## src/rtl/ddr3_ui_arbiter.sv

```systemverilog
// ddr3_ui_arbiter
//   Shares the DDR3 MIG user interface between one write requester and one
//   read requester. Whole transactions are granted round-robin and each is cut
//   into 2-word commands (BL8 x8 on a 32-bit UI). An odd word count is padded
//   with one masked write beat, or with one discarded read word.
// Ports
//   ui_clk, ui_clk_sync_rst     : clock, synchronous active-high reset
//   init_calib_complete         : no new grant while low
//   wr_req/addr/count, wr_ack   : write request (level) and latch pulse
//   rd_req/addr/count, rd_ack   : read request (level) and latch pulse
//   wr_done, rd_done            : one-cycle completion pulses
//   wr_data, wr_stb             : write source word and its pop strobe
//   rd_data, rd_stb             : returned read word (registered) and valid
//   busy                        : a transaction is in progress
//   app_*                       : MIG command, write-data and read-data channels
module ddr3_ui_arbiter #(
  parameter int MEM_ADDR_DEPTH = 28,
  parameter int RD_OUTSTANDING = 16
) (
  input  logic                      ui_clk,
  input  logic                      ui_clk_sync_rst,
  input  logic                      init_calib_complete,
  input  logic                      wr_req,
  input  logic [MEM_ADDR_DEPTH-1:0] wr_addr,
  input  logic [23:0]               wr_count,
  output logic                      wr_ack,
  output logic                      wr_done,
  input  logic [31:0]               wr_data,
  output logic                      wr_stb,
  input  logic                      rd_req,
  input  logic [MEM_ADDR_DEPTH-1:0] rd_addr,
  input  logic [23:0]               rd_count,
  output logic                      rd_ack,
  output logic                      rd_done,
  output logic [31:0]               rd_data,
  output logic                      rd_stb,
  output logic                      busy,
  output logic [MEM_ADDR_DEPTH-1:0] app_addr,
  output logic [2:0]                app_cmd,
  output logic                      app_en,
  input  logic                      app_rdy,
  output logic [31:0]               app_wdf_data,
  output logic                      app_wdf_end,
  output logic [3:0]                app_wdf_mask,
  output logic                      app_wdf_wren,
  input  logic                      app_wdf_rdy,
  input  logic [31:0]               app_rd_data,
  input  logic                      app_rd_data_end,
  input  logic                      app_rd_data_valid
);

  localparam int OW = $clog2(RD_OUTSTANDING + 1);
  localparam logic [2:0] CMD_WR = 3'b000;
  localparam logic [2:0] CMD_RD = 3'b001;

  typedef enum logic [1:0] {
    S_IDLE  = 2'd0,
    S_WRITE = 2'd1,
    S_READ  = 2'd2,
    S_DONE  = 2'd3
  } state_e;

  state_e                    state_q, state_d;
  logic                      last_rd_q, last_rd_d;   // last grant went to the reader
  logic                      cur_rd_q, cur_rd_d;     // current transaction is a read
  logic [MEM_ADDR_DEPTH-1:0] addr_q, addr_d;
  logic [23:0]               cmds_left_q, cmds_left_d;
  logic [24:0]               beats_left_q, beats_left_d;  // UI beats incl. pad
  logic [23:0]               words_left_q, words_left_d;  // real words, excl. pad
  logic [OW-1:0]             outs_q, outs_d;
  logic                      wr_ack_q, wr_ack_d, rd_ack_q, rd_ack_d;
  logic                      wr_done_q, wr_done_d, rd_done_q, rd_done_d;
  logic                      rd_stb_q, rd_stb_d;
  logic [31:0]               rd_data_q, rd_data_d;

  logic                      grant_s, grant_rd_s, rd_room_s, wr_window_s;
  logic                      cmd_fire_s, beat_fire_s, rd_beat_s;
  logic [23:0]               req_count_s, req_cmds_s;
  logic [MEM_ADDR_DEPTH-1:0] req_addr_s;
  logic                      unused_rd_end_s;

  // The data-end marker carries no information beyond the beat count.
  assign unused_rd_end_s = app_rd_data_end;

  assign grant_s     = init_calib_complete && (state_q == S_IDLE) && (wr_req || rd_req);
  assign grant_rd_s  = (wr_req && rd_req) ? !last_rd_q : rd_req;
  assign req_count_s = grant_rd_s ? rd_count : wr_count;
  assign req_addr_s  = grant_rd_s ? rd_addr : wr_addr;
  // ceil(count/2) without overflowing 24 bits at count = 2^24-1
  assign req_cmds_s  = {1'b0, req_count_s[23:1]} + {23'd0, req_count_s[0]};

  // A read command reserves room for both of its returned words up front.
  assign rd_room_s   = ({1'b0, outs_q} + (OW+1)'(2)) <= (OW+1)'(RD_OUTSTANDING);
  // beats_sent < 2*cmds_issued + 2, rewritten on the remaining counts
  assign wr_window_s = ({1'b0, beats_left_q} + 26'd2) > {1'b0, cmds_left_q, 1'b0};

  assign app_en       = (cmds_left_q != 24'd0) &&
                        ((state_q == S_WRITE) || ((state_q == S_READ) && rd_room_s));
  assign app_cmd      = cur_rd_q ? CMD_RD : CMD_WR;
  assign app_addr     = addr_q;
  assign app_wdf_wren = (state_q == S_WRITE) && (beats_left_q != 25'd0) && wr_window_s;
  // Total beats are even, so an odd remaining count means an odd beat index.
  assign app_wdf_end  = app_wdf_wren && beats_left_q[0];
  assign app_wdf_mask = (app_wdf_wren && (words_left_q == 24'd0)) ? 4'hF : 4'h0;
  assign app_wdf_data = wr_data;

  assign cmd_fire_s  = app_en && app_rdy;
  assign beat_fire_s = app_wdf_wren && app_wdf_rdy;
  assign rd_beat_s   = (state_q == S_READ) && app_rd_data_valid;
  assign wr_stb      = beat_fire_s && (words_left_q != 24'd0);

  assign busy    = (state_q != S_IDLE);
  assign wr_ack  = wr_ack_q;
  assign rd_ack  = rd_ack_q;
  assign wr_done = wr_done_q;
  assign rd_done = rd_done_q;
  assign rd_stb  = rd_stb_q;
  assign rd_data = rd_data_q;

  // State register and all registered outputs.
  always_ff @(posedge ui_clk) begin
    if (ui_clk_sync_rst) begin
      state_q      <= S_IDLE;
      last_rd_q    <= 1'b1;
      cur_rd_q     <= 1'b0;
      addr_q       <= '0;
      cmds_left_q  <= 24'd0;
      beats_left_q <= 25'd0;
      words_left_q <= 24'd0;
      outs_q       <= '0;
      wr_ack_q     <= 1'b0;
      rd_ack_q     <= 1'b0;
      wr_done_q    <= 1'b0;
      rd_done_q    <= 1'b0;
      rd_stb_q     <= 1'b0;
      rd_data_q    <= 32'd0;
    end else begin
      state_q      <= state_d;
      last_rd_q    <= last_rd_d;
      cur_rd_q     <= cur_rd_d;
      addr_q       <= addr_d;
      cmds_left_q  <= cmds_left_d;
      beats_left_q <= beats_left_d;
      words_left_q <= words_left_d;
      outs_q       <= outs_d;
      wr_ack_q     <= wr_ack_d;
      rd_ack_q     <= rd_ack_d;
      wr_done_q    <= wr_done_d;
      rd_done_q    <= rd_done_d;
      rd_stb_q     <= rd_stb_d;
      rd_data_q    <= rd_data_d;
    end
  end

  // Next-state logic: grant, command/beat sequencing, read return.
  always_comb begin
    state_d      = state_q;
    last_rd_d    = last_rd_q;
    cur_rd_d     = cur_rd_q;
    addr_d       = addr_q;
    cmds_left_d  = cmds_left_q;
    beats_left_d = beats_left_q;
    words_left_d = words_left_q;
    outs_d       = outs_q;
    wr_ack_d     = 1'b0;
    rd_ack_d     = 1'b0;
    wr_done_d    = 1'b0;
    rd_done_d    = 1'b0;
    rd_stb_d     = 1'b0;
    rd_data_d    = rd_data_q;

    case (state_q)
      S_IDLE: begin
        if (grant_s) begin
          cur_rd_d     = grant_rd_s;
          addr_d       = req_addr_s;
          cmds_left_d  = req_cmds_s;
          beats_left_d = {req_cmds_s, 1'b0};
          words_left_d = req_count_s;
          outs_d       = '0;
          wr_ack_d     = !grant_rd_s;
          rd_ack_d     = grant_rd_s;
          if (req_count_s == 24'd0) begin
            state_d   = S_DONE;
            wr_done_d = !grant_rd_s;
            rd_done_d = grant_rd_s;
          end else begin
            state_d = grant_rd_s ? S_READ : S_WRITE;
          end
        end else begin
          state_d = S_IDLE;
        end
      end

      S_WRITE: begin
        if (cmd_fire_s) begin
          addr_d      = addr_q + MEM_ADDR_DEPTH'(8);
          cmds_left_d = cmds_left_q - 24'd1;
        end else begin
          addr_d = addr_q;
        end
        if (beat_fire_s) begin
          beats_left_d = beats_left_q - 25'd1;
          words_left_d = (words_left_q != 24'd0) ? (words_left_q - 24'd1) : 24'd0;
        end else begin
          beats_left_d = beats_left_q;
        end
        if ((cmds_left_q == 24'd0) && (beats_left_q == 25'd0)) begin
          state_d   = S_DONE;
          wr_done_d = 1'b1;
        end else begin
          state_d = S_WRITE;
        end
      end

      S_READ: begin
        if (cmd_fire_s) begin
          addr_d      = addr_q + MEM_ADDR_DEPTH'(8);
          cmds_left_d = cmds_left_q - 24'd1;
        end else begin
          addr_d = addr_q;
        end
        case ({cmd_fire_s, rd_beat_s})
          2'b10:   outs_d = outs_q + OW'(2);
          2'b01:   outs_d = (outs_q != '0) ? (outs_q - OW'(1)) : outs_q;
          2'b11:   outs_d = outs_q + OW'(1);
          default: outs_d = outs_q;
        endcase
        if (rd_beat_s) begin
          beats_left_d = (beats_left_q != 25'd0) ? (beats_left_q - 25'd1) : 25'd0;
          if (words_left_q != 24'd0) begin
            words_left_d = words_left_q - 24'd1;
            rd_stb_d     = 1'b1;
            rd_data_d    = app_rd_data;
          end else begin
            words_left_d = words_left_q;   // pad word: consumed, not forwarded
          end
        end else begin
          beats_left_d = beats_left_q;
        end
        if ((cmds_left_q == 24'd0) && (beats_left_q == 25'd0)) begin
          state_d   = S_DONE;
          rd_done_d = 1'b1;
        end else begin
          state_d = S_READ;
        end
      end

      S_DONE: begin
        last_rd_d = cur_rd_q;
        state_d   = S_IDLE;
      end

      default: begin
        state_d = S_IDLE;
      end
    endcase
  end

endmodule
```

## config.mk

```make
export PLATFORM = ihp-sg13g2
export DESIGN_NAME = ddr3_ui_arbiter
export DESIGN_NICKNAME = d
export VERILOG_FILES = /design/src/rtl/ddr3_ui_arbiter.sv
export SDC_FILE = /design/constraint.sdc
export NUM_CORES = 1
export LEC_CHECK = 0
export BUFFER_PORTS_ARGS = -buffer_cell sg13g2_buf_2
export CORE_ASPECT_RATIO = 0.9
export CORE_MARGIN = 24
export CORE_UTILIZATION = 30
export CTS_CLUSTER_SIZE = 8
export DETAILED_ROUTE_END_ITERATION = 8
export PLACE_DENSITY = 0.45
export SLEW_MARGIN = 20
export SYNTH_ARGS = -nofsm -noshare
export SYNTH_HDL_FRONTEND = slang
export SYNTH_SLANG_ARGS = --single-unit
export TNS_END_PERCENT = 30
```

## constraint.sdc

```tcl
create_clock -name ui_clk -period 3.69 [get_ports ui_clk]
set_clock_uncertainty 0.05 [all_clocks]
set_input_delay 1.107 -clock ui_clk [delete_from_list [all_inputs] [get_ports ui_clk]]
set_output_delay 1.107 -clock ui_clk [all_outputs]
set_load 0.02 [all_outputs]
```

==> run summary, run 1 <==
outcome = finished with violations
failing checks = fanout limit
CTS tree = built
final antenna-violating net count = 0
Clock Sinks = 147
combinational power share = 25.9%
Worst-path clk slew = 0.02 ns
top post-synthesis cells by area = dfrbpq_1 31%, o21ai_1 7.8%, nand2_1 6.7%
Final TNS setup = 0 ns
clock buffer depth = 3
placed insts = 2121
sw frac = 28.5%
row cnt = 69
Die ar. = 0.107 mm²
Final WS setup = 0.196 ns
hold_buf cts = 0
dpl ws = 0.271 ns
H-tree levels = 5
WS Path Type = reg2out
post-layout min period = 3.49 ns
initial core utilization = 30.4%
gr usage total = 8.23%
max-fanout violation count = 1
register bit count reported by yosys = 147
Max Clock Freq = 286 MHz
Required @ worst endpoint = 2.53 ns
routability cong. = 0.500
commonest non-fill, non-tap cell in the layout = buf_2
Root Buffer = buf_16
Setup crit start kind = flop
number of global-route vias before repair = 13700
final hold violation count = 0
Finished Core Util = 36.2%
fin nets = 2376
HP Class = reg2reg
Worst Path Max Fanout = 7
sequential share of the synthesized area = 30.9%
Post-DP HPWL = 55.7 mm
DRT iter0 DRCs = 617
design area = 0.0278 mm²
drc violations = 0
drt first pass iters = 4
largest net degree at the start of global routing = 17
Post-Syn Area per Cell = 12.6 µm²
Layout area overhead = 19.0%
Clk Latency, worst-skew pair = 0.30 ns
PwrDens = 252 mW/mm²
Yosys top cell area share = 30.9%
vias = 13600
Internal Pwr Total = 0.00499 W
layout cell share with drive strength beyond 1 = 13.9%
largest area contributor in the netlist = dfrbpq_1
Max Cap Viol = 0
sequential power share = 35.8%
measured slew at the worst slew-check pin = 0.533 ns
Slew Viols, Final = 0
yosys warns = 1
WL/cell = 31.1 µm
Setup-failing EPs final = 0
final period utilization = 94.7%
initial antenna violation count = 0
I/O Buffers = 218
Critical Path AT = 2.34 ns
P_leak = 3160 nW
Mapped Cells = 1850
placed inst area = 0.0252 mm²
Ports = 286
die width = 342 µm
grt ovf = 0
Antenna Diode Count = 0
Die Y = 312 µm
Peak VDD IR = 8.30 mV
Mapped Area = 0.0233 mm²
core region area = 0.0766 mm²
Via density = 6.15
Sw Pwr = 0.00200 W
Crit. End Element = output pin
drt total wl = 68.7 mm
most frequent cells in the layout = 229 x buf_2, 214 x nand2_1, 201 x o21ai_1, 201 x buf_1, 166 x nor2_1
Well Taps = 0
clock network power share = 38.3%
number of distinct library cells after synthesis = 37
Final Non-Filler Cells = 2210
Slew HR = 78.7%
total CTS buffers = 49
first-pass GRT wire length = 101 mm
## metal layers
| layer | global-route usage (%) | up-vias | wire length (µm) | share of wire [%] |
|---|---|---|---|---|
| Metal1 | - | 7002 | - | - |
| Metal2 | 20.4 | 6304 | 37100 | 54 |
| Metal3 | 13.2 | 288 | 29900 | 44 |
| Metal4 | 0.0515 | 8 | 1600 | 2.3 |
| Metal5 | 0 | - | 36 | 0.052 |
## cells in the mapped netlist, drive strengths merged
| cell type | count |
|---|---|
| buf | 286 |
| nand2 | 216 |
| o21ai | 201 |
| nor2 | 169 |
| dfrbpq | 147 |
| a21oi | 128 |
| nand3 | 82 |
| a22oi | 77 |
| nor3 | 73 |
| inv | 58 |
| and2 | 51 |
| nand4 | 45 |
| mux2 | 41 |
| nor2b | 39 |
| xnor2 | 30 |
| nand3b | 28 |
| nor4 | 27 |
| a221oi | 26 |
| nand2b | 24 |
| a21o | 21 |
| or4 | 20 |
| and3 | 14 |
| xor2 | 14 |
| and4 | 13 |
| or2 | 11 |
| or3 | 7 |
| tiehi | 1 |
| tielo | 1 |
## registers in the layout, summed over array words and instances (netlist names), 2 cells and up
signal and cells:
beats_left_q 25, app_addr 28, rd_data 32, state_q 2, cmds_left_q 24, words_left_q 24, outs_q 5
## logic make-up (layout without fill, tap and decap cells)
family | Yosys count | in the layout | share of synthesized area [%]
other | 2 | 149 | 0.0623
xor gates and xnor gates | 44 | 44 | 2.74
and+or+nand+nor | 819 | 819 | 31.4
muxes | 41 | 41 | 3.19
DFF | 147 | 147 | 30.9
AOI/OAI and AO/OA | 453 | 453 | 19.2
buffers and inverters | 344 | 557 | 12.5
## final timing paths
kind / startpoint / to / slack (ns) / depth (start not counted)
worst max register to register: beats_left_q[12]$_SDFFE_PP0P_ / beats_left_q[5]$_SDFFE_PP0P_ / 0.21 / 26
worst min-delay path: rd_data[29]$_SDFFE_PP0P_ / rd_data[29]$_SDFFE_PP0P_ / 0.24 / 2
worst max-delay path: beats_left_q[12]$_SDFFE_PP0P_ / app_wdf_mask[3] / 0.20 / 13
worst min register to register: rd_data[29]$_SDFFE_PP0P_ / rd_data[29]$_SDFFE_PP0P_ / 0.24 / 2
## final cells by class
class | count | area, µm²
clock buffers | 49 | 2220
clock inverters | 13 | 70.8
fillers | 5158 | 48900
inverters | 58 | 316
multi-input cells | 1357 | 13200
flip-flops and latches | 147 | 7210
tie cells | 149 | 1080
repair buffers | 437 | 3660
## power by group through the flow
| stage | logic (W) | registers [W] | clock network, W |
|---|---|---|---|
| 6_report | 0.00181 | 0.00250 | 0.00268 |
| 5_1_grt | 0.00200 | 0.00252 | 0.00280 |
| 4_1_cts | 0.00173 | 0.00250 | 0.00272 |
| 3_5_place_dp | 0.00172 | 0.00251 | 0 |
| 3_3_place_gp | 0.00171 | 0.00251 | 0 |
| 2_1_floorplan | 0.00137 | 0.00246 | 0 |
## through the flow
stage                     hold WS [ns]  power (W)
after floorplan                  0.236    0.00382
after global placement           0.236    0.00422
after detailed placement         0.239    0.00423
after CTS                        0.246    0.00695
after global routing             0.260    0.00733
final                            0.241    0.00699
## worst max-delay path, cell delays in order (launching register included)
cell and delay (ns):
dfrbpq_2 0.22, nand4_1 0.20, or4_2 0.35, nor3_2 0.12
mux2_1 0.19, nand4_1 0.05, buf_4 0.10, nor2b_1 0.04
a221oi_1 0.28, buf_1 0.14, nand2_1 0.06, nand2_2 0.11
nor2_2 0.07, buf_2 0.11
## what timing repair did
| item | 4_1_cts | 5_1_grt |
|---|---|---|
| endpoints found under the hold margin | 0 | 0 |
| setup buffers | 3 | 24 |
| pin swaps | 3 | 14 |
| gates resized for setup | 0 | 12 |
| endpoints found under the setup margin | 6 | 7 |
Power figures use the tool's default switching activity.
==> run 2, diff against run 1 <==
--- a/config.mk
+++ b/config.mk
@@ -12,6 +12,7 @@
 export CTS_CLUSTER_SIZE = 8
 export DETAILED_ROUTE_END_ITERATION = 8
 export PLACE_DENSITY = 0.45
+export SETUP_SLACK_MARGIN = 0.4
 export SLEW_MARGIN = 20
 export SYNTH_ARGS = -nofsm -noshare
 export SYNTH_HDL_FRONTEND = slang
==> run 2 against run 1 <==
The flow still finishes with violations (fanout limit). Global-route usage about the same. Routed wire length grew 0.69%. Register-to-register slack barely moved. Clock power hardly changed. Via count up 0.92%. Critical path depth is 4 higher. Sequential share of layout area is 0.36 points lower. Cell count up 1.3%. Final area is 1.5% higher. First-iteration DRC count is 3.9% lower. Sequential cell count did not move. Critical path type unchanged. Largest power group unchanged.
==> run summary, run 2 (synthesis results as in run 1) <==
outcome = finished with violations
failing checks = fanout limit
PwrDens = 251 mW/mm²
Crit. End Element = output pin
final hold slack = 0.241 ns
max FFs per register = 32
Critical Path AT = 2.34 ns
CTS tree = built
vias = 13700
die width = 342 µm
r2r setup slk = 0.22 ns
critical path capture point = wr_stb
first-pass GRT wire length = 102 mm
Antenna Diode Count = 0
reg2reg start = beats_left_q[2]$_SDFFE_PP0P_
Critical path origin = beats_left_q[2]$_SDFFE_PP0P_
max-fanout violation count = 1
Ports = 286
Slew HR = 78.9%
Well Taps = 0
Final TNS setup = 0 ns
Max Clock Freq = 286 MHz
RSZ-0062 raised after global routing = true
Peak VDD IR = 8.31 mV
Required @ worst endpoint = 2.53 ns
Clock Sinks = 147
measured slew at the worst slew-check pin = 0.530 ns
HP Class = reg2reg
P_leak = 3150 nW
Die ar. = 0.107 mm²
Via density = 6.13
H-tree levels = 5
largest net degree at the start of global routing = 17
Worst R2R End = beats_left_q[17]$_SDFFE_PP0P_
Clk Latency, worst-skew pair = 0.30 ns
placed inst area = 0.0252 mm²
final period utilization = 94.7%
Max Cap Viol = 0
final hold violation count = 0
Post-DP HPWL = 55.7 mm
fin nets = 2404
Setup crit start kind = flop
Root Buffer = buf_16
Worst-path clk slew = 0.02 ns
clock buffer depth = 3
drc violations = 0
post-layout min period = 3.50 ns
core region area = 0.0766 mm²
drt first pass iters = 4
layout cell share with drive strength beyond 1 = 14.8%
Setup-failing EPs final = 0
final antenna-violating net count = 0
I/O Buffers = 218
Die Y = 312 µm
hold_buf cts = 0
commonest non-fill, non-tap cell in the layout = buf_2
row cnt = 69
Worst Path Max Fanout = 5
gr usage total = 8.27%
grt ovf = 0
Reg2Reg Depth = 28
drt total wl = 69.1 mm
WS Path Type = reg2out
design area = 0.0282 mm²
routability cong. = 0.500
total CTS buffers = 49
Layout area overhead = 20.8%
Slew Viols, Final = 0
most frequent cells in the layout = 231 x buf_2, 217 x buf_1, 211 x nand2_1
DRT iter0 DRCs = 593
number of global-route vias before repair = 13800
initial core utilization = 30.4%
initial antenna violation count = 0
WL/cell = 30.9 µm
==> run 2: repair_timing <==
action                                  in CTS  in global routing
endpoints found under the hold margin        0                  0
endpoints found under the setup margin      11                 12
setup buffers                               23                 32
resized for setup                           18                 23
gates cloned                                 0                  0
pin swaps                                   25                 17
==> run 2: metrics by stage <==
step | setup slack (ns) | instances | util (%) | total power (W)
2_1_floorplan | 0.514 | 1997 | - | 0.00382
6_report | 0.194 | 2238 | 36.8 | 0.00706
3_3_place_gp | 0.281 | 2121 | 32.9 | 0.00422
4_1_cts | 0.237 | 2206 | 36.2 | 0.00698
3_5_place_dp | 0.271 | 2121 | 32.9 | 0.00423
5_1_grt | -0.0414 | 2238 | 36.8 | 0.00740
==> run 2: critical path, stage by stage (launching register included) <==
cell      delay [ns]
dfrbpq_2        0.19
nand4_1         0.12
buf_4           0.12
buf_8           0.07
nor4_2          0.14
buf_4           0.16
buf_8           0.08
buf_1           0.06
a21oi_1         0.06
o21ai_1         0.11
o21ai_1         0.08
o21ai_1         0.08
a221oi_1        0.17
buf_1           0.10
a221oi_1        0.15
buf_2           0.14
and2_2          0.13
buf_8           0.08
==> run 2: area by class of cell <==
cell class                      instances  area [µm²]
Tie cell                              149        1080
Timing Repair Buffer                  465        4020
Clock buffer                           49        2220
Inverter                               58         316
Sequential cell                       147        7210
Clock inverter                         13        70.8
Multi-Input combinational cell       1357       13200
Fill cell                            5123       48500
==> run 2: power breakdown <==
group / switching, W / total [W] / internal [W]
combinational: 0.00115 / 0.00188 / 0.000720
sequential: 0.000117 / 0.00250 / 0.00238
clock: 0.000748 / 0.00268 / 0.00193
==> run 2: per-layer routing <==
layer	part of all wire, %	vias up	routed length (µm)	track usage [%]
Metal5	0.039	-	27	0
Metal4	2.4	2	1660	0.0515
Metal3	44	281	30100	13.2
Metal2	54	6385	37400	20.6
Metal1	-	7059	-	-
==> run 2: worst min-delay path by stage <==
stage	startpoint	endpoint	slack (ns)	cells past startpoint
5_1_grt	rd_data[17]$_SDFFE_PP0P_	rd_data[17]$_SDFFE_PP0P_	0.26	2
3_3_place_gp	rd_data[27]$_SDFFE_PP0P_	rd_data[27]$_SDFFE_PP0P_	0.24	2
2_1_floorplan	cur_rd_q$_SDFFE_PP0P_	cur_rd_q$_SDFFE_PP0P_	0.24	2
4_1_cts	rd_data[25]$_SDFFE_PP0P_	rd_data[25]$_SDFFE_PP0P_	0.25	2
6_report	rd_data[29]$_SDFFE_PP0P_	rd_data[29]$_SDFFE_PP0P_	0.24	2
3_5_place_dp	rd_data[25]$_SDFFE_PP0P_	rd_data[25]$_SDFFE_PP0P_	0.24	2
==> run 3, diff against run 2 <==
--- a/config.mk
+++ b/config.mk
@@ -6,9 +6,11 @@
 export NUM_CORES = 1
 export LEC_CHECK = 0
 export BUFFER_PORTS_ARGS = -buffer_cell sg13g2_buf_2
+export CAP_MARGIN = 20
 export CORE_ASPECT_RATIO = 0.9
 export CORE_MARGIN = 24
 export CORE_UTILIZATION = 30
+export CTS_BUF_LIST = sg13g2_buf_8
 export CTS_CLUSTER_SIZE = 8
 export DETAILED_ROUTE_END_ITERATION = 8
 export PLACE_DENSITY = 0.45
==> constraint.sdc (replaced) <==
create_clock -name ui_clk -period 3.69 [get_ports ui_clk]
set_clock_uncertainty 0.05 [all_clocks]
set_input_delay 1.107 -clock ui_clk [delete_from_list [all_inputs] [get_ports ui_clk]]
set_output_delay 1.107 -clock ui_clk [all_outputs]
set_load 0.1 [all_outputs]
==> run 3 against run 2 <==
The flow still finishes with violations (fanout limit). First-iteration DRC count increased by 34%. Register-to-register slack got worse by 0.13 ns. Clock power is 41% lower. Critical endpoint is now beats_left_q[2]$_SDFFE_PP0P_. Non-clock buffer count is 40 higher. Final area is 1.7% lower. Critical path depth rose by 15. Sequential power barely moved. Fmax shrank 2.8%. Largest cell class unchanged.
==> run summary, run 3 (synthesis results as in run 1) <==
Critical Path AT = 3.72 ns
clock network power share = 25.1%
layout cell share with drive strength beyond 1 = 15.3%
final hold violation count = 0
sw frac = 32.3%
dpl ws = 0.113 ns
drt first pass iters = 5
Tot Pwr = 0.00628 W
max FFs per register = 32
Die Y = 312 µm
Slew Viols, Final = 0
Worst Path Max Fanout = 6
placed inst area = 0.0253 mm²
P_leak = 3150 nW
DRT iter0 DRCs = 794
crit-path max cell delay = 0.23 ns
Root Buffer = buf_8
WL/cell = 30.1 µm
Crit. End Element = flop
Layout area overhead = 18.8%
first-pass GRT wire length = 101 mm
measured slew at the worst slew-check pin = 0.553 ns
commonest non-fill, non-tap cell in the layout = buf_1
Fill cells = 5182
vias = 13900
post-layout min period = 3.60 ns
sequential power share = 39.8%
PwrDens = 227 mW/mm²
final hold slack = 0.245 ns
largest net degree at the start of global routing = 17
HP Class = reg2reg
hold_buf cts = 0
placed insts = 2119
worst hold path stage count = 2
core region area = 0.0766 mm²
r2r setup slk = 0.09 ns
Final WS setup = 0.0937 ns
Clock Sinks = 147
failing checks = fanout limit
outcome = finished with violations
routed wl Metal4 = 1.83 mm
grt ovf = 0
Via density = 6.09
Critical path origin = beats_left_q[4]$_SDFFE_PP0P_
die width = 342 µm
most frequent cells in the layout = 247 x buf_1, 233 x buf_2, 213 x nand2_1
design area = 0.0277 mm²
CTS tree = built
total CTS buffers = 49
Clk Latency, worst-skew pair = 0.32 ns
Worst R2R End = beats_left_q[2]$_SDFFE_PP0P_
Required @ worst endpoint = 3.81 ns
max-fanout violation count = 1
row cnt = 69
Max Cap Viol = 0
Setup crit start kind = flop
WS Path Type = reg2reg
reg2reg start = beats_left_q[4]$_SDFFE_PP0P_
I/O Buffers = 218
Internal Pwr Total = 0.00425 W
Sw Pwr = 0.00202 W
drt total wl = 68.5 mm
crit path max-delay cell type = and4_2
fin nets = 2444
routability cong. = 0.485
Ports = 286
final period utilization = 97.5%
H-tree levels = 5
initial core utilization = 30.4%
hold_sp = rd_data[1]$_SDFFE_PP0P_
clock buffer depth = 3
Antenna Diode Count = 0
Post-DP HPWL = 55.2 mm
final antenna-violating net count = 0
combinational power share = 35.0%
hold endpoint = rd_data[1]$_SDFFE_PP0P_
most used cell, CP = buf_1
number of global-route vias before repair = 13800
Max Clock Freq = 278 MHz
Well Taps = 0
routed wire length on Metal3 = 29.1 mm
drc violations = 0
Slew HR = 77.9%
gr usage total = 8.16%
Peak VDD IR = 5.52 mV
Setup-failing EPs final = 0
RSZ-0062 raised after global routing = true
Reg2Reg Depth = 32
Die ar. = 0.107 mm²
Worst-path clk slew = 0.03 ns
Metal2 wire length = 37.5 mm
Final Non-Filler Cells = 2278
initial antenna violation count = 0
run 3: cell types whose count changed in the layout (fill, tap and decap cells not counted), sizes merged:
cell | previous run | this run
buf | 514 | 554
run 3: through the flow:
| stage | utilization, % | TNS (ns) |
|---|---|---|
| after floorplan | - | 0 |
| after global placement | 33.0 | 0 |
| after detailed placement | 33.0 | 0 |
| after CTS | 35.3 | 0 |
| after global routing | 36.1 | -2.06 |
| final | 36.1 | 0 |
run 3: worst max-delay path: cells and delay by family (launching register included):
family / cells / cell delay [ns]
AOI/OAI and AO/OA: 4 / 0.68
and+or+nand+nor: 5 / 0.80
DFF: 1 / 0.19
buffers and inverters: 22 / 1.63
xor gates and xnor gates: 1 / 0.09
run 3: timing repair:
action                                 4_1_cts  5_1_grt
setup endpoints to repair                    8       43
pin swaps                                   31       28
gates resized for setup                     27       40
endpoints found under the hold margin        0        0
setup buffers                               45       52
run 3: worst max path at each step:
stage	end	slack [ns]	depth (start not counted)
after floorplan	app_wdf_mask[1]	0.29	15
after global placement	app_wdf_end	0.14	11
after detailed placement	app_wdf_mask[0]	0.11	11
after CTS	wr_stb	0.16	13
after global routing	beats_left_q[2]$_SDFFE_PP0P_	-0.18	32
final	beats_left_q[2]$_SDFFE_PP0P_	0.09	32
run 3: layout make-up:
type | instances | area (µm²) | area share (%)
repair buffers | 505 | 4560 | 16.5
tie cells | 149 | 1080 | 3.91
inverters | 58 | 316 | 1.14
clock inverters | 13 | 70.8 | 0.256
multi-input cells | 1357 | 13300 | 48.0
flip-flops and latches | 147 | 7210 | 26.0
clock buffers | 49 | 1160 | 4.17
run 3: per-layer routing:
metal | share of wire (%) | vias to the layer above | GRT usage (%)
Metal5 | 0.050 | - | 0
Metal4 | 2.7 | 6 | 0.0119
Metal3 | 42 | 316 | 12.9
Metal2 | 55 | 6399 | 20.5
Metal1 | - | 7148 | -
run 3: power by group through the flow:
stage                     clock network (W)  logic, W  registers, W
after floorplan                           0   0.00144       0.00257
after global routing                0.00169   0.00240       0.00252
after global placement                    0   0.00185       0.00251
final                               0.00158   0.00220       0.00250
after detailed placement                  0   0.00186       0.00252
after CTS                           0.00161   0.00193       0.00250
